===== src/rtl/tick_stopwatch_if.sv =====
// Control pulses into, and BCD digits / segment patterns out of, the MM:SS stopwatch.
interface tick_stopwatch_if;
    logic       tick;
    logic       start_stop;
    logic       clear;
    logic [3:0] sec_ones;
    logic [3:0] sec_tens;
    logic [3:0] min_ones;
    logic [3:0] min_tens;
    logic       running;
    logic       wrap;
    logic [6:0] hex0;
    logic [6:0] hex1;
    logic [6:0] hex2;
    logic [6:0] hex3;

    modport master (
        output tick, start_stop, clear,
        input  sec_ones, sec_tens, min_ones, min_tens, running, wrap,
               hex0, hex1, hex2, hex3
    );

    modport slave (
        input  tick, start_stop, clear,
        output sec_ones, sec_tens, min_ones, min_tens, running, wrap,
               hex0, hex1, hex2, hex3
    );
endinterface


===== src/rtl/tick_stopwatch.sv =====
// MM:SS stopwatch counting 1 s ticks in BCD, with start/stop, clear and
// registered seven-segment drive for four digits.
module tick_stopwatch #(
    parameter int MIN_LIMIT      = 59,
    parameter bit SEG_ACTIVE_LOW = 1'b1
) (
    input  logic              clock,
    input  logic              reset,
    tick_stopwatch_if.slave   bus
);

    typedef enum logic {STOPPED = 1'b0, RUNNING = 1'b1} state_t;

    localparam logic [3:0] LIM_TENS = 4'(MIN_LIMIT / 10);
    localparam logic [3:0] LIM_ONES = 4'(MIN_LIMIT % 10);
    localparam logic [6:0] SEG_ZERO = SEG_ACTIVE_LOW ? 7'b1000000 : 7'b0111111;

    // Active-high g..a pattern; out-of-range digits blank the display.
    function automatic logic [6:0] seg_decode(input logic [3:0] d);
        logic [6:0] s;
        case (d)
            4'd0:    s = 7'b0111111;
            4'd1:    s = 7'b0000110;
            4'd2:    s = 7'b1011011;
            4'd3:    s = 7'b1001111;
            4'd4:    s = 7'b1100110;
            4'd5:    s = 7'b1101101;
            4'd6:    s = 7'b1111101;
            4'd7:    s = 7'b0000111;
            4'd8:    s = 7'b1111111;
            4'd9:    s = 7'b1101111;
            default: s = 7'b0000000;
        endcase
        return SEG_ACTIVE_LOW ? ~s : s;
    endfunction

    state_t     state_q, state_d;
    logic [3:0] sec_ones_q, sec_ones_d;
    logic [3:0] sec_tens_q, sec_tens_d;
    logic [3:0] min_ones_q, min_ones_d;
    logic [3:0] min_tens_q, min_tens_d;
    logic       running_q, running_d;
    logic       wrap_q, wrap_d;
    logic [6:0] hex0_q, hex0_d;
    logic [6:0] hex1_q, hex1_d;
    logic [6:0] hex2_q, hex2_d;
    logic [6:0] hex3_q, hex3_d;

    logic tick_en;
    logic at_limit;

    // The tick is qualified by the state before any toggle in the same cycle.
    assign tick_en  = bus.tick && (state_q == RUNNING);
    assign at_limit = (min_tens_q == LIM_TENS) && (min_ones_q == LIM_ONES) &&
                      (sec_tens_q == 4'd5) && (sec_ones_q == 4'd9);

    always_comb begin
        state_d    = state_q;
        sec_ones_d = sec_ones_q;
        sec_tens_d = sec_tens_q;
        min_ones_d = min_ones_q;
        min_tens_d = min_tens_q;
        wrap_d     = 1'b0;

        if (bus.clear) begin
            state_d    = STOPPED;
            sec_ones_d = 4'd0;
            sec_tens_d = 4'd0;
            min_ones_d = 4'd0;
            min_tens_d = 4'd0;
        end else begin
            if (bus.start_stop)
                state_d = (state_q == RUNNING) ? STOPPED : RUNNING;
            if (tick_en) begin
                if (at_limit) begin
                    sec_ones_d = 4'd0;
                    sec_tens_d = 4'd0;
                    min_ones_d = 4'd0;
                    min_tens_d = 4'd0;
                    wrap_d     = 1'b1;
                end else if (sec_ones_q != 4'd9) begin
                    sec_ones_d = sec_ones_q + 4'd1;
                end else begin
                    sec_ones_d = 4'd0;
                    if (sec_tens_q != 4'd5) begin
                        sec_tens_d = sec_tens_q + 4'd1;
                    end else begin
                        sec_tens_d = 4'd0;
                        if (min_ones_q != 4'd9) begin
                            min_ones_d = min_ones_q + 4'd1;
                        end else begin
                            min_ones_d = 4'd0;
                            min_tens_d = min_tens_q + 4'd1;
                        end
                    end
                end
            end
        end

        running_d = (state_d == RUNNING);
        hex0_d    = seg_decode(sec_ones_q);
        hex1_d    = seg_decode(sec_tens_q);
        hex2_d    = seg_decode(min_ones_q);
        hex3_d    = seg_decode(min_tens_q);
    end

    always_ff @(posedge clock) begin
        if (reset) begin
            state_q    <= STOPPED;
            sec_ones_q <= 4'd0;
            sec_tens_q <= 4'd0;
            min_ones_q <= 4'd0;
            min_tens_q <= 4'd0;
            running_q  <= 1'b0;
            wrap_q     <= 1'b0;
            hex0_q     <= SEG_ZERO;
            hex1_q     <= SEG_ZERO;
            hex2_q     <= SEG_ZERO;
            hex3_q     <= SEG_ZERO;
        end else begin
            state_q    <= state_d;
            sec_ones_q <= sec_ones_d;
            sec_tens_q <= sec_tens_d;
            min_ones_q <= min_ones_d;
            min_tens_q <= min_tens_d;
            running_q  <= running_d;
            wrap_q     <= wrap_d;
            hex0_q     <= hex0_d;
            hex1_q     <= hex1_d;
            hex2_q     <= hex2_d;
            hex3_q     <= hex3_d;
        end
    end

    assign bus.sec_ones = sec_ones_q;
    assign bus.sec_tens = sec_tens_q;
    assign bus.min_ones = min_ones_q;
    assign bus.min_tens = min_tens_q;
    assign bus.running  = running_q;
    assign bus.wrap     = wrap_q;
    assign bus.hex0     = hex0_q;
    assign bus.hex1     = hex1_q;
    assign bus.hex2     = hex2_q;
    assign bus.hex3     = hex3_q;

endmodule


===== src/flat_wrapper.sv =====
// flat-port wrapper written by rule: the top's interface ports become plain ports
module tick_stopwatch_flat 
#(
    parameter int MIN_LIMIT      = 59,
    parameter bit SEG_ACTIVE_LOW = 1'b1
)
  (clock, reset, bus_tick, bus_start_stop, bus_clear, bus_sec_ones, bus_sec_tens, bus_min_ones, bus_min_tens, bus_running, bus_wrap, bus_hex0, bus_hex1, bus_hex2, bus_hex3);
  tick_stopwatch_if bus_i ();
  input  logic clock;
  input  logic reset;
  input wire logic [$bits(bus_i.tick)-1:0] bus_tick;
  input wire logic [$bits(bus_i.start_stop)-1:0] bus_start_stop;
  input wire logic [$bits(bus_i.clear)-1:0] bus_clear;
  output wire logic [$bits(bus_i.sec_ones)-1:0] bus_sec_ones;
  output wire logic [$bits(bus_i.sec_tens)-1:0] bus_sec_tens;
  output wire logic [$bits(bus_i.min_ones)-1:0] bus_min_ones;
  output wire logic [$bits(bus_i.min_tens)-1:0] bus_min_tens;
  output wire logic [$bits(bus_i.running)-1:0] bus_running;
  output wire logic [$bits(bus_i.wrap)-1:0] bus_wrap;
  output wire logic [$bits(bus_i.hex0)-1:0] bus_hex0;
  output wire logic [$bits(bus_i.hex1)-1:0] bus_hex1;
  output wire logic [$bits(bus_i.hex2)-1:0] bus_hex2;
  output wire logic [$bits(bus_i.hex3)-1:0] bus_hex3;
  assign bus_i.tick = bus_tick;
  assign bus_i.start_stop = bus_start_stop;
  assign bus_i.clear = bus_clear;
  assign bus_sec_ones = bus_i.sec_ones;
  assign bus_sec_tens = bus_i.sec_tens;
  assign bus_min_ones = bus_i.min_ones;
  assign bus_min_tens = bus_i.min_tens;
  assign bus_running = bus_i.running;
  assign bus_wrap = bus_i.wrap;
  assign bus_hex0 = bus_i.hex0;
  assign bus_hex1 = bus_i.hex1;
  assign bus_hex2 = bus_i.hex2;
  assign bus_hex3 = bus_i.hex3;
  tick_stopwatch #(.MIN_LIMIT(MIN_LIMIT), .SEG_ACTIVE_LOW(SEG_ACTIVE_LOW)) u_core (.clock(clock), .reset(reset), .bus(bus_i));
endmodule

===== config.mk =====
export PLATFORM = asap7
export DESIGN_NAME = tick_stopwatch_flat
export DESIGN_NICKNAME = d
export VERILOG_FILES = /design/src/rtl/tick_stopwatch_if.sv /design/src/rtl/tick_stopwatch.sv /design/src/flat_wrapper.sv
export SDC_FILE = /design/constraint.sdc
export NUM_CORES = 1
export LEC_CHECK = 0
export ABC_AREA = 1
export BUFFER_PORTS_ARGS = -buffer_cell BUFx2_ASAP7_75t_R
export CAP_MARGIN = 20
export CORE_ASPECT_RATIO = 1.2
export CORE_MARGIN = 1
export CORE_UTILIZATION = 50
export CORNER = BC
export CTS_CLUSTER_DIAMETER = 30
export DETAILED_ROUTE_END_ITERATION = 8
export GPL_TIMING_DRIVEN = 0
export PLACE_DENSITY = 0.73
export REMOVE_ABC_BUFFERS = 1
export SYNTH_ARGS = -nofsm -noshare
export SYNTH_HDL_FRONTEND = slang
export SYNTH_SLANG_ARGS = --single-unit
export TNS_END_PERCENT = 30

===== constraint.sdc =====
# times in ps, capacitances in fF
create_clock -name clock -period 473 [get_ports clock]
set_input_delay 47.3 -clock clock [delete_from_list [all_inputs] [get_ports clock]]
set_output_delay 47.3 -clock clock [all_outputs]
set_load 3 [all_outputs]

==> summary.txt, run 1 <==
Cells and area
  • Nets: 428
  • Fillcell total: 509
  • Diode count: 0
  • Final core utilization: 59.0%
  • Area delta synth->final: 13.7%
  • Fin area: 55.7 µm²
  • Share of cells above drive strength 1: 35.6%

Worst setup path
  • Crit Path Category: reg2reg
  • Startpoint types: register
  • Worst-path maximum fanout: 7
  • Critical Path AT: 279 ps
  • Reg2reg setup slack: 231 ps
  • R2r startpoint: u_core.bus.sec_ones[1]
  • Critical Path RT: 509 ps
  • R2R cell count: 11
  • Endpoint class of the critical path: register

Clock tree
  • Postcts setup bufs: 0
  • Reg clk slew, reported paths: 25 ps
  • H-tree Lvls: 3
  • Root Driver: BUFx2
  • Hold-fix buffers, CTS: 0
  • CTS max path bufs: 2
  • CTS tree: done
  • Clock Latency Late Sink: 47 ps
  • Sink Count: 74
  • CTS Buf Count: 9
  • Post-CTS sizing: 0

Die
  • Die X: 11.0 µm
  • Boundary Pins: 51
  • Row Count: 39
  • Die ar.: 142 µm²
  • Initial Util: 51.9%
  • Die Ht: 12.8 µm
  • Core area: 94.4 µm²

Power
  • Worst ir drop on vdd: 0.00222 V
  • Lkg Pwr: 0.0356 µW
  • Pwr dens: 6930 nW/µm²

Placed design
  • Pre-CTS setup slack: 223 ps
  • Placed instance area: 54.3 µm²
  • Routability Congestion: 0.507
  • Placed wire-length estimate: 530 µm
  • # port buffers: 50

STA
  • Slew Limit Fails: 0
  • Skew final: 3.61 ps
  • Final Hold Viols: 0
  • Setup TNS Final: 0 ps
  • Final min period: 242 ps
  • Achievable Freq: 4130 MHz
  • Final worst slack: 231 ps
  • Worst relative slew slack: 66.3%
  • Worst-margin pin slew: 108 ps
  • Final setup vio count: 0
  • Fin Hold WS: 15.2 ps
  • Post-route clock period utilization: 51.2%
  • RSZ-0062 raised after global routing: no

Hold path
  • Worst Hold Depth: 2
  • Min-Delay Endpoint: u_core.state_q
  • Worst Hold Launch: bus_start_stop
  • Hold Path Class: in2reg

Global routing
  • Largest net degree at the start of global routing: 25
  • Total grt overflow: 0
  • Vias in the first global route: 2784
  • Total track usage: 6.44%
  • First-pass GRT wire length: 1.17 mm

Detailed routing
  • Vias: 2775
  • Detail-routed net length per standard cell: 1.32 µm
  • Post-route DRC: 0
  • Mean number of vias per cell: 5.50
  • DRT antenna net count: 0
  • Drt pass-1 iters: 3
  • Routed WL: 667 µm
  • DRT iter0 DRCs: 54

Logic synthesis
  • Register area share after synthesis: 44.0%
  • Synth Cell Area: 49.0 µm²
  • Seq cells post-synth: 74
  • Yosys cell types: 27
  • Syn avg cell area: 0.132 µm²
  • Synth warn: 1
  • Cells after Synth: 370

Job
  • Max Cap Violations: 0

Outcome
  • Status: completed
## cells by family after synthesis
| kind of cell | after synthesis | synth area share (%) |
|---|---|---|
| xor+xnor | 11 | 3.60 |
| flops | 74 | 44.0 |
| simple gates | 143 | 29.4 |
| compound gates | 63 | 14.6 |
| buf+inv | 79 | 8.36 |
## synth_stat cells
cell      instances  area share [%]
NAND2x1          40             7.1
OR4x1             3            0.63
INVx2            12             1.4
AND2x2           30             5.4
NAND3x1           6             2.0
NOR2x2           14             4.2
OA21x2            6             1.3
OR2x2             4            0.71
NOR2x1           34             6.1
AOI211x1          3             1.1
XNOR2x2           2            0.65
AO21x1           11             2.0
AND4x1            1            0.21
AND3x1            2            0.36
INVx1            54             4.8
OAI22x1           1            0.30
OAI21x1          14             3.3
DFFHQNx1         74              44
XOR2x2            9             2.9
BUFx3             2            0.36
AOI21x1          28             6.7
INVx4             1            0.18
NOR3x1            4             1.3
BUFx4f            1            0.24
INVx3             4            0.60
BUFx2             5            0.74
NAND2x2           5             1.5
## layer usage
layer | track usage [%] | wire [µm]
M2 | 12.3 | 255
M3 | 13.3 | 331
M5 | 3.19 | 29
M7 | 0 | 0
M4 | 2.77 | 51
M6 | 0 | 0
## power by group
group / internal (µW) / switching (µW)
combinational: 2.39 / 6.40
sequential: 234 / 0.340
clock: 65.2 / 77.6
total: 302 / 84.3
## area by class of cell
| class | instances | area, µm² | area share [%] |
|---|---|---|---|
| Sequential cell | 74 | 21.6 | 38.7 |
| Clock buffer | 14 | 1.39 | 2.49 |
| Clock inverter | 1 | 0.0729 | 0.131 |
| Multi-Input combinational cell | 217 | 23.3 | 41.8 |
| Tap cell | 78 | 2.27 | 4.08 |
| Inverter | 71 | 3.44 | 6.18 |
| Timing Repair Buffer | 50 | 3.65 | 6.54 |
## critical path, stage by stage (launching register included)
cell,delay [ps]
DFFHQNx1,56
INVx4,12
NOR2x2,12
NAND2x2,16
NOR2x2,19
NAND2x2,19
NAND2x1,11
AOI21x1,30
INVx2,10
AOI21x1,21
NOR2x2,13
AOI21x1,10
## worst max-delay path by stage
stage,from,endpoint,slack (ps),cells after the start
floorplan,u_core.bus.sec_ones[1],register,244,10
global placement,bus_tick,register,225,11
detailed placement,bus_tick,register,223,11
CTS,u_core.bus.sec_ones[1],register,229,11
global route,u_core.bus.sec_tens[0],register,219,10
finish,u_core.bus.sec_ones[1],register,231,11
## stage by stage
step	std cells	power, µW
floorplan	362	251
global placement	490	253
detailed placement	490	254
CTS	505	389
global route	505	397
finish	505	386
## cells in the final DEF (no fill, tap or decap), drive strengths merged
cell type	count
OA21	6
AO21	11
DFFHQN	74
NOR2	48
XNOR2	2
OR4	3
XOR2	9
OR2	4
AND3	2
AND4	1
NAND3	6
AOI21	28
OAI21	14
OAI22	1
BUF	64
NAND2	45
INV	72
AND2	30
AOI211	3
NOR3	4
No activity file was read; power rests on OpenSTA's default activity.
==> run 2, diff against run 1 <==
--- a/config.mk
+++ b/config.mk
@@ -15,7 +15,7 @@
 export CTS_CLUSTER_DIAMETER = 30
 export DETAILED_ROUTE_END_ITERATION = 8
 export GPL_TIMING_DRIVEN = 0
-export PLACE_DENSITY = 0.73
+export PLACE_DENSITY = 0.76
 export REMOVE_ABC_BUFFERS = 1
 export SYNTH_ARGS = -nofsm -noshare
 export SYNTH_HDL_FRONTEND = slang
==> constraint.sdc (replaced) <==
# times in ps, capacitances in fF
create_clock -name clock -period 210 [get_ports clock]
set_input_delay 21 -clock clock [delete_from_list [all_inputs] [get_ports clock]]
set_output_delay 21 -clock clock [all_outputs]
set_load 3 [all_outputs]
==> summary.txt, run 2 (synthesized netlist as in run 1, its figures left out) <==
Worst setup path
  • Worst-path maximum fanout: 8 (+1)
  • Endpoint class of the critical path: register
  • Critical path's largest stage delay: 52 ps (-3 ps)
  • Critical Path AT: 260 ps (-19 ps)
  • Worst Path Buf+Inv: 1 (-1)
  • R2r startpoint: u_core.bus.sec_ones[1]
  • Critical Path RT: 250 ps (-260 ps)
  • Crit path launch: u_core.bus.sec_ones[1]
  • Crit Path Category: reg2reg
  • Startpoint types: register
  • CP Cell Sequence: INVx4, NOR2x2, NAND2x2, NOR2x2, NAND2x1, AO21x1, NOR2x1, OA21x2, XOR2x2
  • WP depth: 9 (-2)
  • Crit-path slowest cell: DFFHQNx2
  • Cell family with most CP delay: simple AND/OR/NAND/NOR gates
  • R2R cell count: 9 (-2)
  • Reg2reg setup slack: -10 ps (-241 ps)
  • Crit path top cell by count: NOR2x2

Cells and area
  • Commonest non-fill, non-tap cell in the layout: DFFHQNx1
  • Area delta synth->final: 27.7%
  • Commonest cells after routing, fill and taps aside: 66 x DFFHQNx1, 64 x BUFx2, 53 x INVx1
  • Nets: 489 (+14%)
  • Register area: 21.7 µm² (+0.54%)
  • Final core utilization: 66.3% (+7.3 points)
  • Diode count: 0 (unchanged)
  • Share of cells above drive strength 1: 48.3% (+13 points)
  • Fillcell total: 476 (-6.5%)
  • Footprint of the multi-input gates: 24.0 µm² (+3.1%)
  • Fin area: 62.6 µm² (+12%)

STA
  • Final min period: 220 ps (-22.1 ps)
  • Worst relative slew slack: 65.1% (-1.2 points)
  • Final Hold Viols: 0 (unchanged)
  • Achievable Freq: 4540 MHz (+10%)
  • Final worst slack: -10.2 ps (-241 ps)
  • Setup TNS Final: -123 ps (-123 ps)
  • Skew final: 4.57 ps (+0.966 ps)
  • Slew Limit Fails: 0 (unchanged)
  • Post-route clock period utilization: 105% (+54 points)
  • Worst-margin pin slew: 112 ps (+3.86 ps)
  • RSZ-0062 raised after global routing: yes
  • Final setup vio count: 19 (+19)

Clock tree
  • Clock Latency Late Sink: 48 ps (about the same)
  • Sink Count: 74 (unchanged)
  • CTS max path bufs: 2 (unchanged)
  • Reg clk slew, reported paths: 27 ps (+2 ps)
  • CTS Buf Count: 9 (unchanged)
  • H-tree Lvls: 3 (unchanged)
  • CTS tree: done
  • Root Driver: BUFx2

Detailed routing
  • Post-route DRC: 0 (unchanged)
  • Detail-routed net length per standard cell: 1.36 µm (+2.7%)
  • Routed WL: 769 µm (+15%)
  • Mean number of vias per cell: 5.56 (+1.1%)
  • Vias: 3151 (+14%)
  • Drt pass-1 iters: 4 (+1)
  • DRT iter0 DRCs: 34 (-37%)
  • DRT antenna net count: 0 (unchanged)

Die
  • Die Ht: 12.8 µm (unchanged)
  • Boundary Pins: 51 (unchanged)
  • Initial Util: 51.9% (unchanged)
  • Die ar.: 142 µm² (unchanged)
  • Die X: 11.0 µm (unchanged)
  • Core area: 94.4 µm² (unchanged)
  • Row Count: 39 (unchanged)

Outcome
  • Failing checks: negative setup slack
  • Status: finished with violations

Global routing
  • Largest net degree at the start of global routing: 25 (unchanged)
  • First-pass GRT wire length: 1.28 mm (+9.6%)
  • Total track usage: 7.02% (+0.58 points)
  • Total grt overflow: 0 (unchanged)
  • Vias in the first global route: 3018 (+8.4%)

Job
  • Max Cap Violations: 0 (unchanged)

Placed design
  • Routability Congestion: 0.504 (-0.51%)
  • Placed instance area: 54.3 µm² (unchanged)
  • Pre-CTS setup slack: -32.1 ps (-255 ps)
  • # port buffers: 50 (unchanged)
  • Placed wire-length estimate: 526 µm (-0.75%)

Power
  • Overall power: 947 µW (+150%)
  • Lkg Pwr: 0.0453 µW (+27%)
  • Worst ir drop on vdd: 0.00541 V (+140%)
  • Pwr dens: 15100 nW/µm² (+120%)

Hold path
  • Worst Hold Launch: bus_clear
  • Hold Path Class: in2reg
## run 2: changes by cell type in the layout (fill, tap and decap cells not counted), sizes merged
cell  delta
INV      +1
BUF     +61
## run 2: metal layers
layer / part of all wire, % / GRT usage [%] / routed length (µm) / up-vias
M4: 7.3 / 2.74 / 56 / 44
M6: 0 / 0 / 0 / 0
M1: - / - / - / 1349
M5: 3.9 / 2.92 / 30 / 0
M3: 52 / 15.1 / 398 / 126
M2: 37 / 13.4 / 283 / 1632
M7: 0 / 0 / 0 / -
## run 2: timing repair
item	in CTS	in global routing
setup buffers	47	10
pin swaps	33	15
setup endpoints to repair	27	26
hold endpoints to repair	5	1
resized for setup	23	3
hold buffers	3	1
## run 2: final cells by class
type / count / share of cell area, %
clock buffer: 14 / 2.80
clock inverter: 2 / 0.233
sequential: 74 / 34.7
timing repair buffer: 111 / 14.7
multi-input combinational: 217 / 38.4
tap: 78 / 3.63
inverter: 71 / 5.52
## run 2: power breakdown
group	internal [µW]	total, µW	leakage, µW	switching, µW
registers	528	529	0.0114	0.722
clock network	207	395	0.00153	188
logic	7.62	23.4	0.0323	15.8
total	743	947	0.0453	204
## run 2: worst reg2reg max path, delay by kind of cell, from the launching register on
family	cells	stage delay [ps]
AO/OA/AOI/OAI	2	45
flip-flops	1	52
AND/OR/NAND/NOR	5	81
XOR/XNOR	1	24
buffers and inverters	1	10
## run 2: worst min-delay path by stage
| stage | to | slack, ps | cells after the start |
|---|---|---|---|
| global placement | u_core.bus.hex1[2] | 34 | 1 |
| finish | u_core.bus.sec_ones[0] | 7 | 3 |
| detailed placement | u_core.bus.hex0[2] | 34 | 1 |
| floorplan | u_core.state_q | 26 | 1 |
| CTS | u_core.state_q | 0.1 | 4 |
| global route | u_core.bus.sec_ones[0] | 4 | 3 |
## run 2: metrics by stage
step | instances | hold WS (ps)
2_1_floorplan | 362 | 26.1
3_3_place_gp | 490 | 34.4
3_5_place_dp | 490 | 34.4
4_1_cts | 556 | 0.131
5_1_grt | 567 | 4.06
6_report | 567 | 7.21
==> run 3, diff against run 2 <==
==> constraint.sdc (replaced) <==
# times in ps, capacitances in fF
create_clock -name clock -period 210 [get_ports clock]
set_input_delay 31.5 -clock clock [delete_from_list [all_inputs] [get_ports clock]]
set_output_delay 31.5 -clock clock [all_outputs]
set_load 3 [all_outputs]
==> summary.txt, run 3 (synthesized netlist as in run 1, its figures left out) <==
Die
  • Boundary Pins: 51 (unchanged)
  • Initial Util: 51.9% (unchanged)
  • Row Count: 39 (unchanged)
  • Die Ht: 12.8 µm (unchanged)
  • Die X: 11.0 µm (unchanged)
  • Die ar.: 142 µm² (unchanged)
  • Core area: 94.4 µm² (unchanged)

Clock tree
  • CTS tree: done
  • Reg clk slew, reported paths: 28 ps (about the same)
  • CTS max path bufs: 2 (unchanged)
  • Clock Latency Late Sink: 47 ps (about the same)
  • Root Driver: BUFx2
  • Sink Count: 74 (unchanged)
  • CTS Buf Count: 9 (unchanged)
  • H-tree Lvls: 3 (unchanged)

STA
  • Slew Limit Fails: 0 (unchanged)
  • Setup TNS Final: -124 ps (-1.07 ps)
  • Skew final: 4.16 ps (-0.408 ps)
  • Worst relative slew slack: 64.8% (-0.33 points)
  • RSZ-0062 raised after global routing: yes
  • Final min period: 220 ps (-0.0769 ps)
  • Achievable Freq: 4540 MHz (about the same)
  • Final Hold Viols: 0 (unchanged)
  • Fin Hold WS: 6.17 ps (-1.04 ps)
  • Final setup vio count: 19 (unchanged)
  • Final worst slack: -10.2 ps (+0.0769 ps)
  • Post-route clock period utilization: 105% (about the same)
  • Worst-margin pin slew: 113 ps (+1.05 ps)

Cells and area
  • Area delta synth->final: 27.3%
  • Register area: 21.7 µm² (unchanged)
  • Diode count: 0 (unchanged)
  • Share of cells above drive strength 1: 47.9% (-0.32 points)
  • Final core utilization: 66.1% (-0.23 points)
  • Nets: 486 (-0.61%)
  • Footprint of the multi-input gates: 24.0 µm² (unchanged)
  • Commonest non-fill, non-tap cell in the layout: DFFHQNx1
  • Commonest cells after routing, fill and taps aside: 66 x DFFHQNx1, 61 x BUFx2, 53 x INVx1
  • Fillcell total: 479 (+0.63%)

Outcome
  • Failing checks: negative setup slack
  • Status: finished with violations

Detailed routing
  • Routed WL: 764 µm (-0.65%)
  • Detail-routed net length per standard cell: 1.35 µm (-0.12%)
  • Vias: 3127 (-0.76%)
  • DR top layer: M5
  • Sum of routed wire segments on M2: 280 µm (-1.1%)
  • Drt pass-1 iters: 4 (unchanged)
  • M3 wire len: 399 µm (+0.25%)
  • DRT antenna net count: 0 (unchanged)
  • DRT iter0 DRCs: 39 (+15%)
  • M4 wire length: 55 µm (-1.8%)
  • Mean number of vias per cell: 5.54 (-0.23%)
  • Post-route DRC: 0 (unchanged)

Placed design
  • Routability Congestion: 0.504 (unchanged)
  • Placed wire-length estimate: 526 µm (unchanged)
  • # port buffers: 50 (unchanged)

Power
  • Worst ir drop on vdd: 0.00541 V (about the same)
  • Lkg Pwr: 0.0452 µW (-0.29%)
  • Pwr dens: 15200 nW/µm² (+0.19%)

Worst setup path
  • CP Cell Sequence: INVx4, NOR2x2, NAND2x2, NOR2x2, BUFx3, NOR2x1, OAI21x1, AOI21x1, AOI21x1, XNOR2x2
  • Critical path's largest stage delay: 52 ps (about the same)
  • Startpoint types: register
  • Crit-path slowest cell: DFFHQNx2
  • Crit Path Category: reg2reg
  • Critical Path RT: 249 ps (about the same)
  • Endpoint class of the critical path: register
  • Critical Path AT: 259 ps (about the same)
  • Worst-path maximum fanout: 8 (unchanged)

Global routing
  • Total grt overflow: 0 (unchanged)
  • Largest net degree at the start of global routing: 25 (unchanged)
  • First-pass GRT wire length: 1.28 mm (-0.23%)
  • Total track usage: 7.01% (-0.015 points)
  • Vias in the first global route: 3008 (-0.33%)

Job
  • Max Cap Violations: 0 (unchanged)

Hold path
  • Hold Path Class: in2reg
[run 3: worst max-delay path: cells and delay by family (launching register included)]
kind                      cells  cell delay [ps]
xor gates and xnor gates      1               24
and+or+nand+nor               4               52
buffers and inverters         2               28
AOI/OAI and AO/OA             3               53
DFF                           1               52
[run 3: routing by layer]
| metal | up-vias | GRT usage (%) |
|---|---|---|
| M7 | - | 0 |
| M6 | 0 | 0 |
| M5 | 0 | 2.92 |
| M4 | 40 | 2.77 |
| M3 | 117 | 15.1 |
| M2 | 1627 | 13.4 |
| M1 | 1343 | - |
[run 3: final timing paths]
kind                         to                    from  cells after the start  slack [ps]
min          u_core.bus.hex3[6]                   reset                      2           6
min reg2reg  u_core.bus.hex0[3]                register                      1          32
max                    register  u_core.bus.sec_ones[1]                     10         -10
max reg2reg            register  u_core.bus.sec_ones[1]                     10         -10
[run 3: cell type report]
class / instances / share of cell area (%)
clock buffers: 14 / 2.81
clock inverters: 2 / 0.234
flip-flops and latches: 74 / 34.8
multi-input cells: 217 / 38.6
repair buffers: 108 / 14.4
inverters: 71 / 5.54
well taps: 78 / 3.65
[run 3: through the flow]
step	std cells	total power (µW)	setup WS [ps]	instance area (µm²)
global route	564	969	-17.9	62.4
global placement	490	571	-30.5	54.3
finish	564	946	-10.2	62.4
detailed placement	490	571	-32.1	54.3
floorplan	362	565	-19.0	48.3
CTS	554	949	-10.3	61.3
[run 3: power breakdown]
part,switching [µW],internal [µW]
registers,0.722,528
logic,15.5,6.70
clock network,188,207
[run 3: repair_timing]
item	in CTS	in global routing
hold buffers	1	0
endpoints found under the setup margin	27	26
setup buffers	47	10
pin swaps	33	15
gates cloned	0	0
hold endpoints to repair	1	0
resized for setup	23	3
